<file path="src/rtl/instr_fetch.sv">
// Byte-serial instruction fetch unit for the v6502 core.
// Loads the PC from the reset vector, fetches opcode plus operand bytes over a
// one-outstanding-read memory handshake, and presents one whole instruction at
// a time on a valid/ready port. A jump pulse redirects the stream and flushes
// whatever instruction was in progress.
module instr_fetch #(
    parameter logic [15:0] VECTOR_ADDR = 16'hFFFC
) (
    input  logic        i_clk,
    input  logic        i_rst_n,
    output logic [15:0] o_mem_addr,
    output logic        o_mem_rd,
    input  logic [7:0]  i_mem_data,
    input  logic        i_mem_valid,
    output logic [7:0]  o_opcode,
    output logic [15:0] o_operand,
    output logic [1:0]  o_len,
    output logic [15:0] o_pc,
    output logic        o_valid,
    input  logic        i_ready,
    input  logic        i_jump,
    input  logic [15:0] i_jump_addr
);

    typedef enum logic [2:0] {
        ST_VEC_LO,
        ST_VEC_HI,
        ST_OP,
        ST_ARG_LO,
        ST_ARG_HI,
        ST_PRESENT,
        ST_DRAIN
    } state_t;

    state_t      state_reg;
    logic [15:0] pc_reg;        // address of the next byte to fetch
    logic [15:0] mem_addr_reg;
    logic        mem_rd_reg;
    logic [7:0]  opcode_reg;
    logic [15:0] operand_reg;
    logic [1:0]  len_reg;
    logic [15:0] pc_out_reg;    // address of the opcode being assembled/presented
    logic        valid_reg;

    logic        mem_ack;
    logic [15:0] pc_inc;
    logic [1:0]  fetched_len;
    logic        jump_taken;

    // Instruction length from the opcode byte; every opcode gets a length,
    // earlier rules take priority over later ones.
    function automatic logic [1:0] op_len(input logic [7:0] op);
        logic [1:0] len;
        if (op == 8'h20)
            len = 2'd3;
        else if (op == 8'h00 || op == 8'h40 || op == 8'h60)
            len = 2'd1;
        else if (op[1:0] == 2'b11)
            len = 2'd1;
        else if (op[3:0] == 4'h8 || op[3:0] == 4'hA)
            len = 2'd1;
        else if (op[3:0] == 4'hC || op[3:0] == 4'hD || op[3:0] == 4'hE)
            len = 2'd3;
        else if (op[3:0] == 4'h9 && op[4])
            len = 2'd3;
        else
            len = 2'd2;
        return len;
    endfunction

    // A data beat only counts when a read is actually outstanding.
    assign mem_ack     = mem_rd_reg & i_mem_valid;
    assign pc_inc      = pc_reg + 16'd1;
    assign fetched_len = op_len(i_mem_data);
    // Jumps are meaningless until the vector has been loaded.
    assign jump_taken  = i_jump && (state_reg != ST_VEC_LO) && (state_reg != ST_VEC_HI);

    // Fetch sequencer: all outputs are registered and change only here.
    always_ff @(posedge i_clk or negedge i_rst_n) begin
        if (!i_rst_n) begin
            state_reg    <= ST_VEC_LO;
            pc_reg       <= 16'h0000;
            mem_addr_reg <= VECTOR_ADDR;
            mem_rd_reg   <= 1'b0;
            opcode_reg   <= 8'h00;
            operand_reg  <= 16'h0000;
            len_reg      <= 2'd0;
            pc_out_reg   <= 16'h0000;
            valid_reg    <= 1'b0;
        end else if (jump_taken) begin
            pc_reg      <= i_jump_addr;
            valid_reg   <= 1'b0;
            operand_reg <= 16'h0000;
            if (mem_rd_reg && !i_mem_valid) begin
                // Read still in flight: keep the request up and swallow its data.
                state_reg <= ST_DRAIN;
            end else begin
                // No read pending (or it completes now and is discarded).
                state_reg    <= ST_OP;
                mem_rd_reg   <= 1'b1;
                mem_addr_reg <= i_jump_addr;
            end
        end else begin
            case (state_reg)
                ST_VEC_LO: begin
                    if (!mem_rd_reg) begin
                        // First cycle out of reset: raise the vector read.
                        mem_rd_reg <= 1'b1;
                    end else if (mem_ack) begin
                        pc_reg[7:0]  <= i_mem_data;
                        mem_addr_reg <= VECTOR_ADDR + 16'd1;
                        state_reg    <= ST_VEC_HI;
                    end
                end
                ST_VEC_HI: begin
                    if (mem_ack) begin
                        pc_reg[15:8] <= i_mem_data;
                        mem_addr_reg <= {i_mem_data, pc_reg[7:0]};
                        state_reg    <= ST_OP;
                    end
                end
                ST_OP: begin
                    if (mem_ack) begin
                        opcode_reg  <= i_mem_data;
                        len_reg     <= fetched_len;
                        pc_out_reg  <= pc_reg;
                        pc_reg      <= pc_inc;
                        operand_reg <= 16'h0000;
                        if (fetched_len == 2'd1) begin
                            mem_rd_reg <= 1'b0;
                            valid_reg  <= 1'b1;
                            state_reg  <= ST_PRESENT;
                        end else begin
                            mem_addr_reg <= pc_inc;
                            state_reg    <= ST_ARG_LO;
                        end
                    end
                end
                ST_ARG_LO: begin
                    if (mem_ack) begin
                        operand_reg[7:0] <= i_mem_data;
                        pc_reg           <= pc_inc;
                        if (len_reg == 2'd3) begin
                            mem_addr_reg <= pc_inc;
                            state_reg    <= ST_ARG_HI;
                        end else begin
                            mem_rd_reg <= 1'b0;
                            valid_reg  <= 1'b1;
                            state_reg  <= ST_PRESENT;
                        end
                    end
                end
                ST_ARG_HI: begin
                    if (mem_ack) begin
                        operand_reg[15:8] <= i_mem_data;
                        pc_reg            <= pc_inc;
                        mem_rd_reg        <= 1'b0;
                        valid_reg         <= 1'b1;
                        state_reg         <= ST_PRESENT;
                    end
                end
                ST_PRESENT: begin
                    if (i_ready) begin
                        // Accepted: start the next opcode read right away.
                        valid_reg    <= 1'b0;
                        mem_rd_reg   <= 1'b1;
                        mem_addr_reg <= pc_reg;
                        state_reg    <= ST_OP;
                    end
                end
                ST_DRAIN: begin
                    if (mem_ack) begin
                        mem_addr_reg <= pc_reg;
                        state_reg    <= ST_OP;
                    end
                end
                default: begin
                    state_reg  <= ST_VEC_LO;
                    mem_rd_reg <= 1'b0;
                    valid_reg  <= 1'b0;
                end
            endcase
        end
    end

    assign o_mem_addr = mem_addr_reg;
    assign o_mem_rd   = mem_rd_reg;
    assign o_opcode   = opcode_reg;
    assign o_operand  = operand_reg;
    assign o_len      = len_reg;
    assign o_pc       = pc_out_reg;
    assign o_valid    = valid_reg;

endmodule

</file>
<file path="config.mk">
export PLATFORM = ihp-sg13g2
export DESIGN_NAME = instr_fetch
export DESIGN_NICKNAME = d
export VERILOG_FILES = /design/src/rtl/instr_fetch.sv
export SDC_FILE = /design/constraint.sdc
export NUM_CORES = 1
export LEC_CHECK = 0
export BUFFER_PORTS_ARGS = -buffer_cell sg13g2_buf_1
export CAP_MARGIN = 20
export CELL_PAD_IN_SITES_DETAIL_PLACEMENT = 0
export CELL_PAD_IN_SITES_GLOBAL_PLACEMENT = 1
export CORE_ASPECT_RATIO = 0.9
export CORE_MARGIN = 22
export CORE_UTILIZATION = 46
export CTS_BUF_LIST = sg13g2_buf_8
export DETAILED_ROUTE_END_ITERATION = 8
export GPL_TIMING_DRIVEN = 0
export PLACE_DENSITY = 0.91
export SETUP_SLACK_MARGIN = 0.05
export SLEW_MARGIN = 20
export SYNTH_ARGS = -nofsm -noshare
export SYNTH_HDL_FRONTEND = slang
export SYNTH_SLANG_ARGS = --single-unit
</file>
<file path="constraint.sdc">
create_clock -name i_clk -period 1.74 [get_ports i_clk]
set_input_delay 0.087 -clock i_clk [delete_from_list [all_inputs] [get_ports i_clk]]
set_output_delay 0.087 -clock i_clk [all_outputs]
set_load 0.01 [all_outputs]
</file>
==> reports/results.md, run 1 <==
• outcome: complete, but fails checks
• violations in the final reports: fanout limit
• total overflow reported by the global router: 0
• highest fanout seen on the critical path: 8
• final design instance area without fill: 10,000 um^2
• Avg Vias per Cell: 6.71
• Most Frequent Cell on Critical Path: sg13g2_buf_2
• worst endpoint required time: 1860 ps
• Ports: 89
• worst vdd rail ir drop: 0.0163 V
• share of post-route cells with drive strength above 1: 0.120
• total of endpoints with negative setup slack in the final report: 0
• critical path capture point type: flip-flop
• I/O Buffers: 80
• maximum number of pins on one net before global-route repair: 17
• die span in x: 187 um
• leakage power: 540 nW
• number of antenna violations at the first check in global routing: 0
• Final Worst Setup Slack: 107 ps
• crit path launch: state_reg[2]
• Hold Buf Count CTS: 0
• CTS tree: built
• number of hold violations in the final report: 0
• net count of the mapped netlist: 573
• measured slew at the worst slew-check pin: 358 ps
• cell with the largest stage delay on the worst path: sg13g2_dfrbpq_1
• Mapped Cells: 544
• post-synthesis instance area: 8510 um^2
• xor-xnor portion of the synthesized cell area: 0.0256
• synthesized area per cell: 15.6 um^2
• Yosys cell types: 32
• placed cell area: 9430 um^2
• pins over their fanout limit: 1
• total number of vias: 4,683
• FF-to-FF Start: state_reg[2]
• RSZ-0062 raised after global routing: true
• combinational family with the most area after synthesis: simple AND/OR/NAND/NOR gates
• clock insertion delay at the later pin of the skew report: 230 ps
• Critical Path Max Stage Delay: 180 ps
• buffer levels on the longest clock path: 2
• Antenna Nets Post-Route: 0
• final core utilization: 0.561
• worst hold path class: in2reg
• antenna fix cells: 0
• worst-case clock skew: 6.30 ps
• total clock sinks: 79
• Crit Path Class: reg2reg
• final WL: 22,300 um
• number of warning messages in the yosys log: 1
• Data arrival, critical path: 1750 ps
• TritonCTS buffer count: 17
• global-route wire length before repair: 33,800 um
• First-pass DRT Iterations: 4
• Starting Density: 0.477
• fmax: 612 MHz
• Die Outline Area: 32,400 um^2
• Well Taps: 0
• number of global-route vias before repair: 4,771
• DRC Markers: 0
• Area growth, synth to finish: 17.7%
• Tot GR Track Use: 0.0916
• beginning of the worst hold path: i_mem_data[7]
• buffer type at the clock tree root: sg13g2_buf_8
• power per cell area: 871 nW/um^2
• period utilisation layout: 0.939
• gpl congestion: 0.509
• worst slack at placement: -270 ps
• violation count after the first detailed-routing iteration: 262
• post-layout power: 0.00872 W
• final critical path time including I/O delays and setup: 1630 ps
• post-synthesis mux area share: 0.0832
• max capacitance violation total: 0
• number of placement rows: 33
• simple-gate portion of the synthesized area: 0.181
• CTS clk-pin slew, worst paths: 30 ps
• NumNets Final: 728
• startpoint type of the worst setup path: flip-flop
• deepest level of the CTS H-tree: 4
• fraction of the yosys area taken by sequential cells: 0.455
• count of filler cells inserted in the layout: 1,011
• half-perimeter wire length after detailed placement: 17,100 um
• complex-gate fraction of the synthesized area: 0.173
• flip-flop and latch count after synthesis: 79
• Max Transition Viols Final: 0
• Routed wire per std cell: 32.0 um
• cell chain of the critical path: buf_4 > buf_2 > nor2_1 > buf_2 > buf_2 > nor2b_1 > buf_2 > a221oi_1 > buf_2 > mux2_1 > a21o_1 > a21o_1
• vertical die dimension: 173 um
• core area: 17,800 um^2
• tightest slew margin relative to the limit: 0.857
-- cell type report --
cell class | count | area, um^2 | area share
plain buffers | 55 | 521 | 0.0520
clock buffers | 17 | 401 | 0.0400
clock inverters | 1 | 5.44 | 0.000543
inverters | 33 | 183 | 0.0183
multi-input cells | 377 | 3960 | 0.395
flip-flops and latches | 79 | 3870 | 0.386
repair buffers | 136 | 1080 | 0.108
-- power breakdown --
part           internal (W)  switching [W]  total, W
sequential          0.00353       0.000240   0.00377
clock              0.000712       0.000487   0.00120
combinational       0.00161        0.00215   0.00375
-- routing by layer --
| metal | vias up | part of all wire | GRT usage | wire length (um) |
|---|---|---|---|---|
| Metal3 | 240 | 0.46 | 0.151 | 10200 |
| Metal4 | 10 | 0.066 | 0.00409 | 1470 |
| Metal5 | - | 0.0026 | 0 | 58 |
| Metal1 | 2249 | - | - | - |
| Metal2 | 2184 | 0.47 | 0.219 | 10600 |
-- worst max-delay path: cells and delay by family (launching register included) --
kind / cells / cell delay, ps
buffers and inverters: 6 / 670
DFF: 1 / 180
AOI/OAI and AO/OA: 3 / 360
and+or+nand+nor: 2 / 120
muxes: 1 / 180
-- per-stage QoR --
| step | setup TNS [ps] | hold WS [ps] | cells |
|---|---|---|---|
| after floorplan | 0 | 184 | 544 |
| after global placement | -35530 | 270 | 624 |
| after detailed placement | -5960 | 276 | 671 |
| after CTS | 0 | 58.7 | 693 |
| after global routing | 0 | 74.3 | 698 |
| final | 0 | 78.5 | 698 |
-- cell usage after synthesis --
| master | count | share of area |
|---|---|---|
| sg13g2_a21o_1 | 9 | 0.013 |
| sg13g2_a21oi_1 | 27 | 0.029 |
| sg13g2_a21oi_2 | 1 | 0.0017 |
| sg13g2_a221oi_1 | 18 | 0.031 |
| sg13g2_a22oi_1 | 25 | 0.032 |
| sg13g2_and2_1 | 11 | 0.012 |
| sg13g2_and3_1 | 1 | 0.0015 |
| sg13g2_buf_1 | 21 | 0.018 |
| sg13g2_buf_2 | 25 | 0.027 |
| sg13g2_buf_4 | 8 | 0.014 |
| sg13g2_buf_8 | 1 | 0.0028 |
| sg13g2_dfrbpq_1 | 79 | 0.45 |
| sg13g2_inv_1 | 32 | 0.020 |
| sg13g2_inv_2 | 1 | 0.00085 |
| sg13g2_mux2_1 | 39 | 0.083 |
| sg13g2_nand2_1 | 52 | 0.044 |
| sg13g2_nand2b_1 | 17 | 0.018 |
| sg13g2_nand3_1 | 10 | 0.011 |
| sg13g2_nand3b_1 | 4 | 0.0060 |
| sg13g2_nand4_1 | 6 | 0.0077 |
| sg13g2_nor2_1 | 46 | 0.039 |
| sg13g2_nor2_2 | 2 | 0.0026 |
| sg13g2_nor2b_1 | 9 | 0.0096 |
| sg13g2_nor3_1 | 13 | 0.014 |
| sg13g2_nor3_2 | 3 | 0.0058 |
| sg13g2_nor4_1 | 4 | 0.0051 |
| sg13g2_nor4_2 | 1 | 0.0026 |
| sg13g2_o21ai_1 | 62 | 0.066 |
| sg13g2_or2_1 | 1 | 0.0011 |
| sg13g2_or4_1 | 1 | 0.0017 |
| sg13g2_xnor2_1 | 8 | 0.014 |
| sg13g2_xor2_1 | 7 | 0.012 |
-- worst paths after layout --
path,to,slack [ps],depth (start not counted)
setup / recovery,o_mem_addr[15],110,12
hold / removal,o_operand[15],80,3
setup reg to reg,o_mem_addr[15],110,12
hold reg to reg,o_operand[3],280,2
max in group asynchronous,pc_reg[1],870,4
min in group asynchronous,pc_reg[15],290,2
-- placed cells by master (no fill, tap or decap), types with 7 or more instances in the layout --
cell,instances
sg13g2_a21oi_1,27
sg13g2_mux2_1,39
sg13g2_and2_1,11
sg13g2_buf_1,137
sg13g2_nand2_1,52
sg13g2_nand2b_1,17
sg13g2_a221oi_1,18
sg13g2_buf_2,38
sg13g2_nor2_1,44
sg13g2_a21o_1,9
sg13g2_nand3_1,10
sg13g2_nor2b_1,8
sg13g2_nor3_1,12
sg13g2_inv_1,32
sg13g2_dfrbpq_1,79
sg13g2_xnor2_1,8
sg13g2_buf_8,20
sg13g2_buf_4,13
sg13g2_o21ai_1,62
sg13g2_a22oi_1,25
sg13g2_xor2_1,7
-- cells by family after synthesis --
group           count (synthesis)
flops                          79
compound gates                142
xor+xnor                       15
buf+inv                        88
mux                            39
simple gates                  181
-- repair_timing --
| item | in CTS | in global routing |
|---|---|---|
| setup buffers | 4 | 5 |
| endpoints found under the setup margin | 41 | 36 |
| resized for setup | 16 | 16 |
| hold endpoints to repair | 0 | 0 |
| pin swaps | 3 | 5 |
Power figures use the tool's default switching activity.
==> inputs of run 2 (changes only) <==
--- a/config.mk
+++ b/config.mk
@@ -5,17 +5,18 @@
 export SDC_FILE = /design/constraint.sdc
 export NUM_CORES = 1
 export LEC_CHECK = 0
+export ABC_AREA = 1
 export BUFFER_PORTS_ARGS = -buffer_cell sg13g2_buf_1
 export CAP_MARGIN = 20
 export CELL_PAD_IN_SITES_DETAIL_PLACEMENT = 0
 export CELL_PAD_IN_SITES_GLOBAL_PLACEMENT = 1
 export CORE_ASPECT_RATIO = 0.9
 export CORE_MARGIN = 22
-export CORE_UTILIZATION = 46
+export CORE_UTILIZATION = 44
 export CTS_BUF_LIST = sg13g2_buf_8
 export DETAILED_ROUTE_END_ITERATION = 8
 export GPL_TIMING_DRIVEN = 0
-export PLACE_DENSITY = 0.91
+export PLACE_DENSITY = 0.9
 export SETUP_SLACK_MARGIN = 0.05
 export SLEW_MARGIN = 20
 export SYNTH_ARGS = -nofsm -noshare
==> run 2 against run 1 <==
The run still ends with fanout limit unresolved. Synthesized cell count rose by 2.0%. Routed wire length decreased by 6.1%. Die area decreased by 2.0%. Setup slack lost 51 ps. Cell area shrank 2.3%. Maximum frequency decreased by 3.0%. Critical path depth unchanged. Clock-buffer cell count is the same.
==> reports/results.md, run 2 <==
• outcome: complete, but fails checks
• violations in the final reports: fanout limit
• fmax: 594 MHz, -3.0%
• Avg Vias per Cell: 6.23, -7.2%
• global-route wire length before repair: 30,900 um, -8.6%
• Ports: 89, unchanged
• Data arrival, critical path: 1790 ps, +40 ps
• Setup TNS Final: 0 ps, unchanged
• violation count after the first detailed-routing iteration: 354, +35%
• count leader, synth: sg13g2_nand2_1
• total clock sinks: 79, unchanged
• startpoint type of the worst setup path: flip-flop
• final design instance area without fill: 9790 um^2, -2.3%
• DRC Markers: 0, unchanged
• vertical die dimension: 171 um, -1.0%
• worst vdd rail ir drop: 0.0152 V, -6.5%
• Crit Path Class: reg2reg
• First-pass DRT Iterations: 5, +1
• family of cells with the greatest summed delay on the critical path: simple AND/OR/NAND/NOR gates
• CTS tree: built
• worst endpoint required time: 1840 ps, -20 ps
• area taken by flip-flops and latches: 3880 um^2, +0.19%
• most used flip-flop cell after synthesis: sg13g2_dfrbpq_1
• count of filler cells inserted in the layout: 1,037, +2.6%
• final instance count without filler cells: 737, +5.6%
• TritonCTS buffer count: 17, unchanged
• top post-synthesis cells by area: sg13g2_dfrbpq_1 49%, sg13g2_nand2_1 7.9%, sg13g2_o21ai_1 7.7%
• total of endpoints with negative setup slack in the final report: 0, unchanged
• cell count after placement: 680, +1.3%
• most area-hungry cell type in the Yosys netlist: sg13g2_dfrbpq_1
• number of hold violations in the final report: 0, unchanged
• Starting Density: 0.450, -0.0269
• placed cell area: 8830 um^2, -6.4%
• Mapped Cells: 555, +2.0%
• Max Transition Viols Final: 0, unchanged
• total area of multi-input combinational cells: 3380 um^2, -14%
• measured slew at the worst slew-check pin: 316 ps, -42.0 ps
• NumNets Final: 767, +5.4%
• Area growth, synth to finish: 23.6%
• fraction of the yosys area taken by sequential cells: 0.489, +0.0337
• maximum number of pins on one net before global-route repair: 17, unchanged
• Antenna Nets Post-Route: 0, unchanged
• number of global-route vias before repair: 4,543, -4.8%
• power per cell area: 919 nW/um^2, +5.5%
• die span in x: 185 um, -1.0%
• Critical Path Max Stage Delay: 210 ps, +30 ps
• post-synthesis instance area: 7920 um^2, -6.9%
• leakage power: 535 nW, -0.93%
• area share of the largest cell type after synthesis: 0.489, +0.0337
• final WL: 20,900 um, -6.1%
• half-perimeter wire length after detailed placement: 15,900 um, -7.0%
• critical path capture point type: flip-flop
• worst-case clock skew: 6.55 ps, +0.252 ps
• highest fanout seen on the critical path: 8, unchanged
• synthesized area per cell: 14.3 um^2, -8.8%
• deepest level of the CTS H-tree: 4, unchanged
• most frequent standard cell in the layout excluding fill and tap cells: sg13g2_buf_1
• share of post-route cells with drive strength above 1: 0.117, -0.00365
• total number of vias: 4,591, -2.0%
• Routed wire per std cell: 28.4 um, -11%
• number of antenna violations at the first check in global routing: 0, unchanged
• Yosys cell types: 29, -9.4%
• pins over their fanout limit: 1, unchanged
• Well Taps: 0, unchanged
• buffer type at the clock tree root: sg13g2_buf_8
• commonest cells after routing, fill and taps aside: 165 x sg13g2_buf_1, 81 x sg13g2_nand2_1, 75 x sg13g2_dfrbpq_1
• cell with the largest stage delay on the worst path: sg13g2_nor2_1
• gpl congestion: 0.539, +5.9%
• final critical path time including I/O delays and setup: 1680 ps, +51.4 ps
• tightest slew margin relative to the limit: 0.874, +0.0167
• commonest cells in the synthesized netlist: 86 x sg13g2_nand2_1, 79 x sg13g2_dfrbpq_1, 76 x sg13g2_inv_1
• worst-case hold slack: 91.2 ps, +12.7 ps
• final core utilization: 0.556, -0.00525
• net count of the mapped netlist: 584, +1.9%
• clock insertion delay at the later pin of the skew report: 230 ps, about the same
• Most Frequent Cell on Critical Path: sg13g2_nor2_1
• max capacitance violation total: 0, unchanged
• antenna fix cells: 0, unchanged
• total overflow reported by the global router: 0, unchanged
• Tot GR Track Use: 0.0884, -0.00322
• Crit path buffers/inverters: 5, -1
• number of warning messages in the yosys log: 1, unchanged
• I/O Buffers: 87, +8.8%
• worst hold path class: in2reg
• cell chain of the critical path: buf_8 > nor2_2 > nor2_1 > nor2_1 > inv_1 > nor2_1 > nor2_2 > inv_2 > buf_1 > buf_1 > nor2b_1 > a22oi_1
• period utilisation layout: 0.968, +0.0295
• core area: 17,600 um^2, -1.3%
• number of placement rows: 33, unchanged
• flip-flop and latch count after synthesis: 79, unchanged
• buffer levels on the longest clock path: 2, unchanged
• CTS clk-pin slew, worst paths: 30 ps, about the same
• RSZ-0062 raised after global routing: true
• Die Outline Area: 31,800 um^2, -2.0%
[run 2: cell types whose count changed in the layout (fill, tap and decap cells not counted), sizes merged, moves of 10 or more]
| cell | change |
|---|---|
| and2 | -10 |
| nand3 | +14 |
| mux2 | -37 |
| inv | +46 |
| nand2 | +43 |
| nand2b | -14 |
| a21oi | +23 |
[run 2: worst paths after layout]
path                            startpoint        endpoint  slack (ps)  cells past startpoint
setup / recovery              state_reg[1]      pc_reg[12]          60                     12
hold / removal             i_jump_addr[14]      pc_reg[14]          90                      3
min in group asynchronous          i_rst_n       pc_reg[8]         260                      2
setup reg to reg              state_reg[1]      pc_reg[12]          60                     12
hold reg to reg              o_operand[12]   o_operand[12]         290                      2
max in group asynchronous          i_rst_n  o_mem_addr[11]         890                      4
[run 2: final cells by class]
cell class | count | share of cell area
buffer | 29 | 0.0354
multi-input combinational | 368 | 0.346
sequential | 79 | 0.396
clock inverter | 1 | 0.000556
clock buffer | 17 | 0.0410
inverter | 79 | 0.0463
timing repair buffer | 164 | 0.135
[run 2: cell families after synthesis]
group                  share of synthesized area
AND/OR/NAND/NOR                            0.220
AO/OA/AOI/OAI                              0.176
buffers and inverters                     0.0928
flip-flops                                 0.489
XOR/XNOR                                  0.0183
multiplexers                             0.00458
[run 2: tightest hold or removal path, delay by kind of cell]
family / cells / cell delay [ps]
AOI/OAI and AO/OA: 2 / 130
buffers and inverters: 1 / 60
[run 2: what timing repair did]
action,CTS,global route
pin swaps,9,18
setup endpoints to repair,30,26
setup buffers,13,28
resized for setup,29,26
hold buffers,0,0
[run 2: stage by stage]
step	power, W	setup WS (ps)
after floorplan	0.00603	115
after global placement	0.00703	-483
after detailed placement	0.00724	-696
after CTS	0.00869	36.9
after global routing	0.00955	-45.0
final	0.00900	55.2
[run 2: where the power goes]
| group | switching, W | internal, W |
|---|---|---|
| registers | 0.000295 | 0.00361 |
| clock network | 0.000493 | 0.000712 |
| logic | 0.00232 | 0.00156 |
[run 2: per-layer routing]
| layer | track usage | routed length [um] | vias to the layer above |
|---|---|---|---|
| Metal4 | 0.00332 | 1070 | 2 |
| Metal5 | 0 | 39 | - |
| Metal1 | - | - | 2261 |
| Metal3 | 0.148 | 9820 | 191 |
| Metal2 | 0.209 | 10000 | 2137 |
==> inputs of run 3 (changes only) <==
--- a/config.mk
+++ b/config.mk
@@ -16,6 +16,7 @@
 export CTS_BUF_LIST = sg13g2_buf_8
 export DETAILED_ROUTE_END_ITERATION = 8
 export GPL_TIMING_DRIVEN = 0
+export MAX_ROUTING_LAYER = Metal4
 export PLACE_DENSITY = 0.9
 export SETUP_SLACK_MARGIN = 0.05
 export SLEW_MARGIN = 20
==> run 3 against run 2 <==
The run still ends with fanout limit unresolved. Clock power barely moved. Clock-buffer cell count is the same. Cell area down 0.41%. Worst hold slack got worse by 5.1 ps. Register-to-register slack is essentially flat. Routed wire length decreased by 0.86%. Clock skew down 1.6 ps. Flip-flop and latch count unchanged. Sequential power hardly changed. First-iteration DRC count fell by 4.0%. Total power is 0.35% lower. Largest cell class unchanged.
==> reports/results.md, run 3 (synthesized netlist as in run 2, its figures left out) <==
• outcome: complete, but fails checks
• violations in the final reports: fanout limit
• Starting Density: 0.450, unchanged
• Critical Path Max Stage Delay: 210 ps, about the same
• number of placement rows: 33, unchanged
• final WL: 20,800 um, -0.86%
• total overflow reported by the global router: 0, unchanged
• measured slew at the worst slew-check pin: 319 ps, +3.34 ps
• antenna fix cells: 0, unchanged
• Die Outline Area: 31,800 um^2, unchanged
• Max Transition Viols Final: 0, unchanged
• die span in x: 185 um, unchanged
• critical path capture point type: flip-flop
• cell count after placement: 680, unchanged
• share of post-route cells with drive strength above 1: 0.116, -0.000885
• Ports: 89, unchanged
• buffer levels on the longest clock path: 2, unchanged
• final critical path time including I/O delays and setup: 1690 ps, +1.24 ps
• number of antenna violations at the first check in global routing: 0, unchanged
• worst slack at placement: -696 ps, unchanged
• period utilisation layout: 0.969, about the same
• vertical die dimension: 171 um, unchanged
• FF-to-FF Start: pc_reg[0]
• Crit Path Class: reg2reg
• most frequent standard cell in the layout excluding fill and tap cells: sg13g2_buf_1
• max capacitance violation total: 0, unchanged
• worst reg2reg setup slack: 50 ps, about the same
• Well Taps: 0, unchanged
• CTS tree: built
• total of endpoints with negative setup slack in the final report: 0, unchanged
• Avg Vias per Cell: 6.25, +0.26%
• worst vdd rail ir drop: 0.0165 V, +8.4%
• number of hold violations in the final report: 0, unchanged
• gpl congestion: 0.670, +24%
• count of filler cells inserted in the layout: 1,040, +0.29%
• cell chain of the critical path: nand2_2 > nor3_2 > nand4_1 > buf_2 > nor3_2 > buf_1 > buf_2 > nand2_2 > buf_1 > xnor2_1 > o21ai_1 > nand2_1 > nand3_1 > o21ai_1
• tightest slew margin relative to the limit: 0.873, -0.00133
• maximum number of pins on one net before global-route repair: 17, unchanged
• total area of multi-input combinational cells: 3380 um^2, -0.11%
• First-pass DRT Iterations: 4, -1
• Area growth, synth to finish: 23.1%
• core area: 17,600 um^2, unchanged
• post-layout power: 0.00897 W, -0.35%
• worst setup path endpoint: o_mem_addr[10]
• number of global-route vias before repair: 4,588, +0.99%
• CTS clk-pin slew, worst paths: 30 ps, about the same
• Routed wire per std cell: 28.3 um, -0.45%
• Hold Buf Count CTS: 0, unchanged
• fmax: 593 MHz, about the same
• Data arrival, critical path: 1790 ps, about the same
• area taken by flip-flops and latches: 3880 um^2, unchanged
• total clock sinks: 79, unchanged
• RSZ-0062 raised after global routing: true
• half-perimeter wire length after detailed placement: 15,900 um, unchanged
• cell count of the worst reg-to-reg path: 14, +2
• buffer type at the clock tree root: sg13g2_buf_8
• Antenna Nets Post-Route: 0, unchanged
• TritonCTS buffer count: 17, unchanged
• endpoint of the worst-slack reg-to-reg timing path: o_mem_addr[10]
• Final Worst Setup Slack: 53.9 ps, -1.24 ps
• leakage power: 536 nW, +0.19%
• clock insertion delay at the later pin of the skew report: 230 ps, about the same
• total number of vias: 4,584, -0.15%
• deepest level of the CTS H-tree: 4, unchanged
• crit path launch: pc_reg[0]
• pins over their fanout limit: 1, unchanged
• worst hold path class: in2reg
• worst-case hold slack: 86.1 ps, -5.07 ps
• Tot GR Track Use: 0.123, +0.0344
• DRC Markers: 0, unchanged
• highest fanout seen on the critical path: 5, -3
• cell with the largest stage delay on the worst path: sg13g2_dfrbpq_2
• power per cell area: 920 nW/um^2, about the same
• startpoint type of the worst setup path: flip-flop
• violation count after the first detailed-routing iteration: 340, -4.0%
• global-route wire length before repair: 31,000 um, +0.23%
• I/O Buffers: 87, unchanged
• final instance count without filler cells: 734, -0.41%
• worst-case clock skew: 4.93 ps, -1.62 ps
• worst endpoint required time: 1840 ps, about the same
• final core utilization: 0.554, -0.00227
• NumNets Final: 764, -0.39%
• commonest cells after routing, fill and taps aside: 162 x sg13g2_buf_1, 82 x sg13g2_nand2_1, 75 x sg13g2_dfrbpq_1
-- run 3: layout make-up --
| class | count | share of cell area |
|---|---|---|
| Multi-Input combinational cell | 368 | 0.347 |
| Sequential cell | 79 | 0.398 |
| Clock buffer | 17 | 0.0411 |
| Timing Repair Buffer | 161 | 0.132 |
| Clock inverter | 1 | 0.000558 |
| Buffer | 29 | 0.0355 |
| Inverter | 79 | 0.0465 |
-- run 3: how the worst min path moves through the flow --
stage | startpoint | to | slack, ps | depth (start not counted)
after floorplan | i_rst_n | o_len[0] | 180 | 0
after global placement | o_operand[15] | o_operand[15] | 280 | 2
after detailed placement | o_operand[12] | o_operand[12] | 280 | 2
after CTS | i_jump_addr[14] | pc_reg[14] | 80 | 3
after global routing | i_jump_addr[14] | pc_reg[14] | 90 | 3
final | i_jump_addr[14] | pc_reg[14] | 90 | 3
-- run 3: per-stage QoR --
step	setup TNS [ps]	instance area, um^2
after CTS	0	9470
after floorplan	0	7920
final	0	9750
after detailed placement	-10580	8830
after global placement	-39140	8550
after global routing	-172	9750
-- run 3: where the power goes --
part | total (W) | internal (W) | switching [W]
Clock | 0.00121 | 0.000712 | 0.000497
Sequential | 0.00391 | 0.00361 | 0.000293
Combinational | 0.00385 | 0.00155 | 0.00230
Total | 0.00897 | 0.00588 | 0.00309
-- run 3: worst max-delay path: cells and delay by family (launching register included) --
family / cells / cell delay [ps]
compound gates: 2 / 150
xor+xnor: 1 / 110
flops: 1 / 210
buf+inv: 4 / 400
simple gates: 7 / 680
-- run 3: metal layers --
layer / vias up / global-route usage / share of wire / wire [um]
Metal1: 2256 / - / - / -
Metal2: 2140 / 0.208 / 0.47 / 9720
Metal3: 188 / 0.148 / 0.48 / 9900
Metal4: 0 / 0.00433 / 0.055 / 1140
Metal5: - / - / 0 / 0
-- run 3: timing repair --
action / in CTS / in global routing
cloned: 0 / 0
resized for setup: 29 / 26
setup buffers: 13 / 25
pin swaps: 9 / 18
endpoints found under the setup margin: 30 / 26
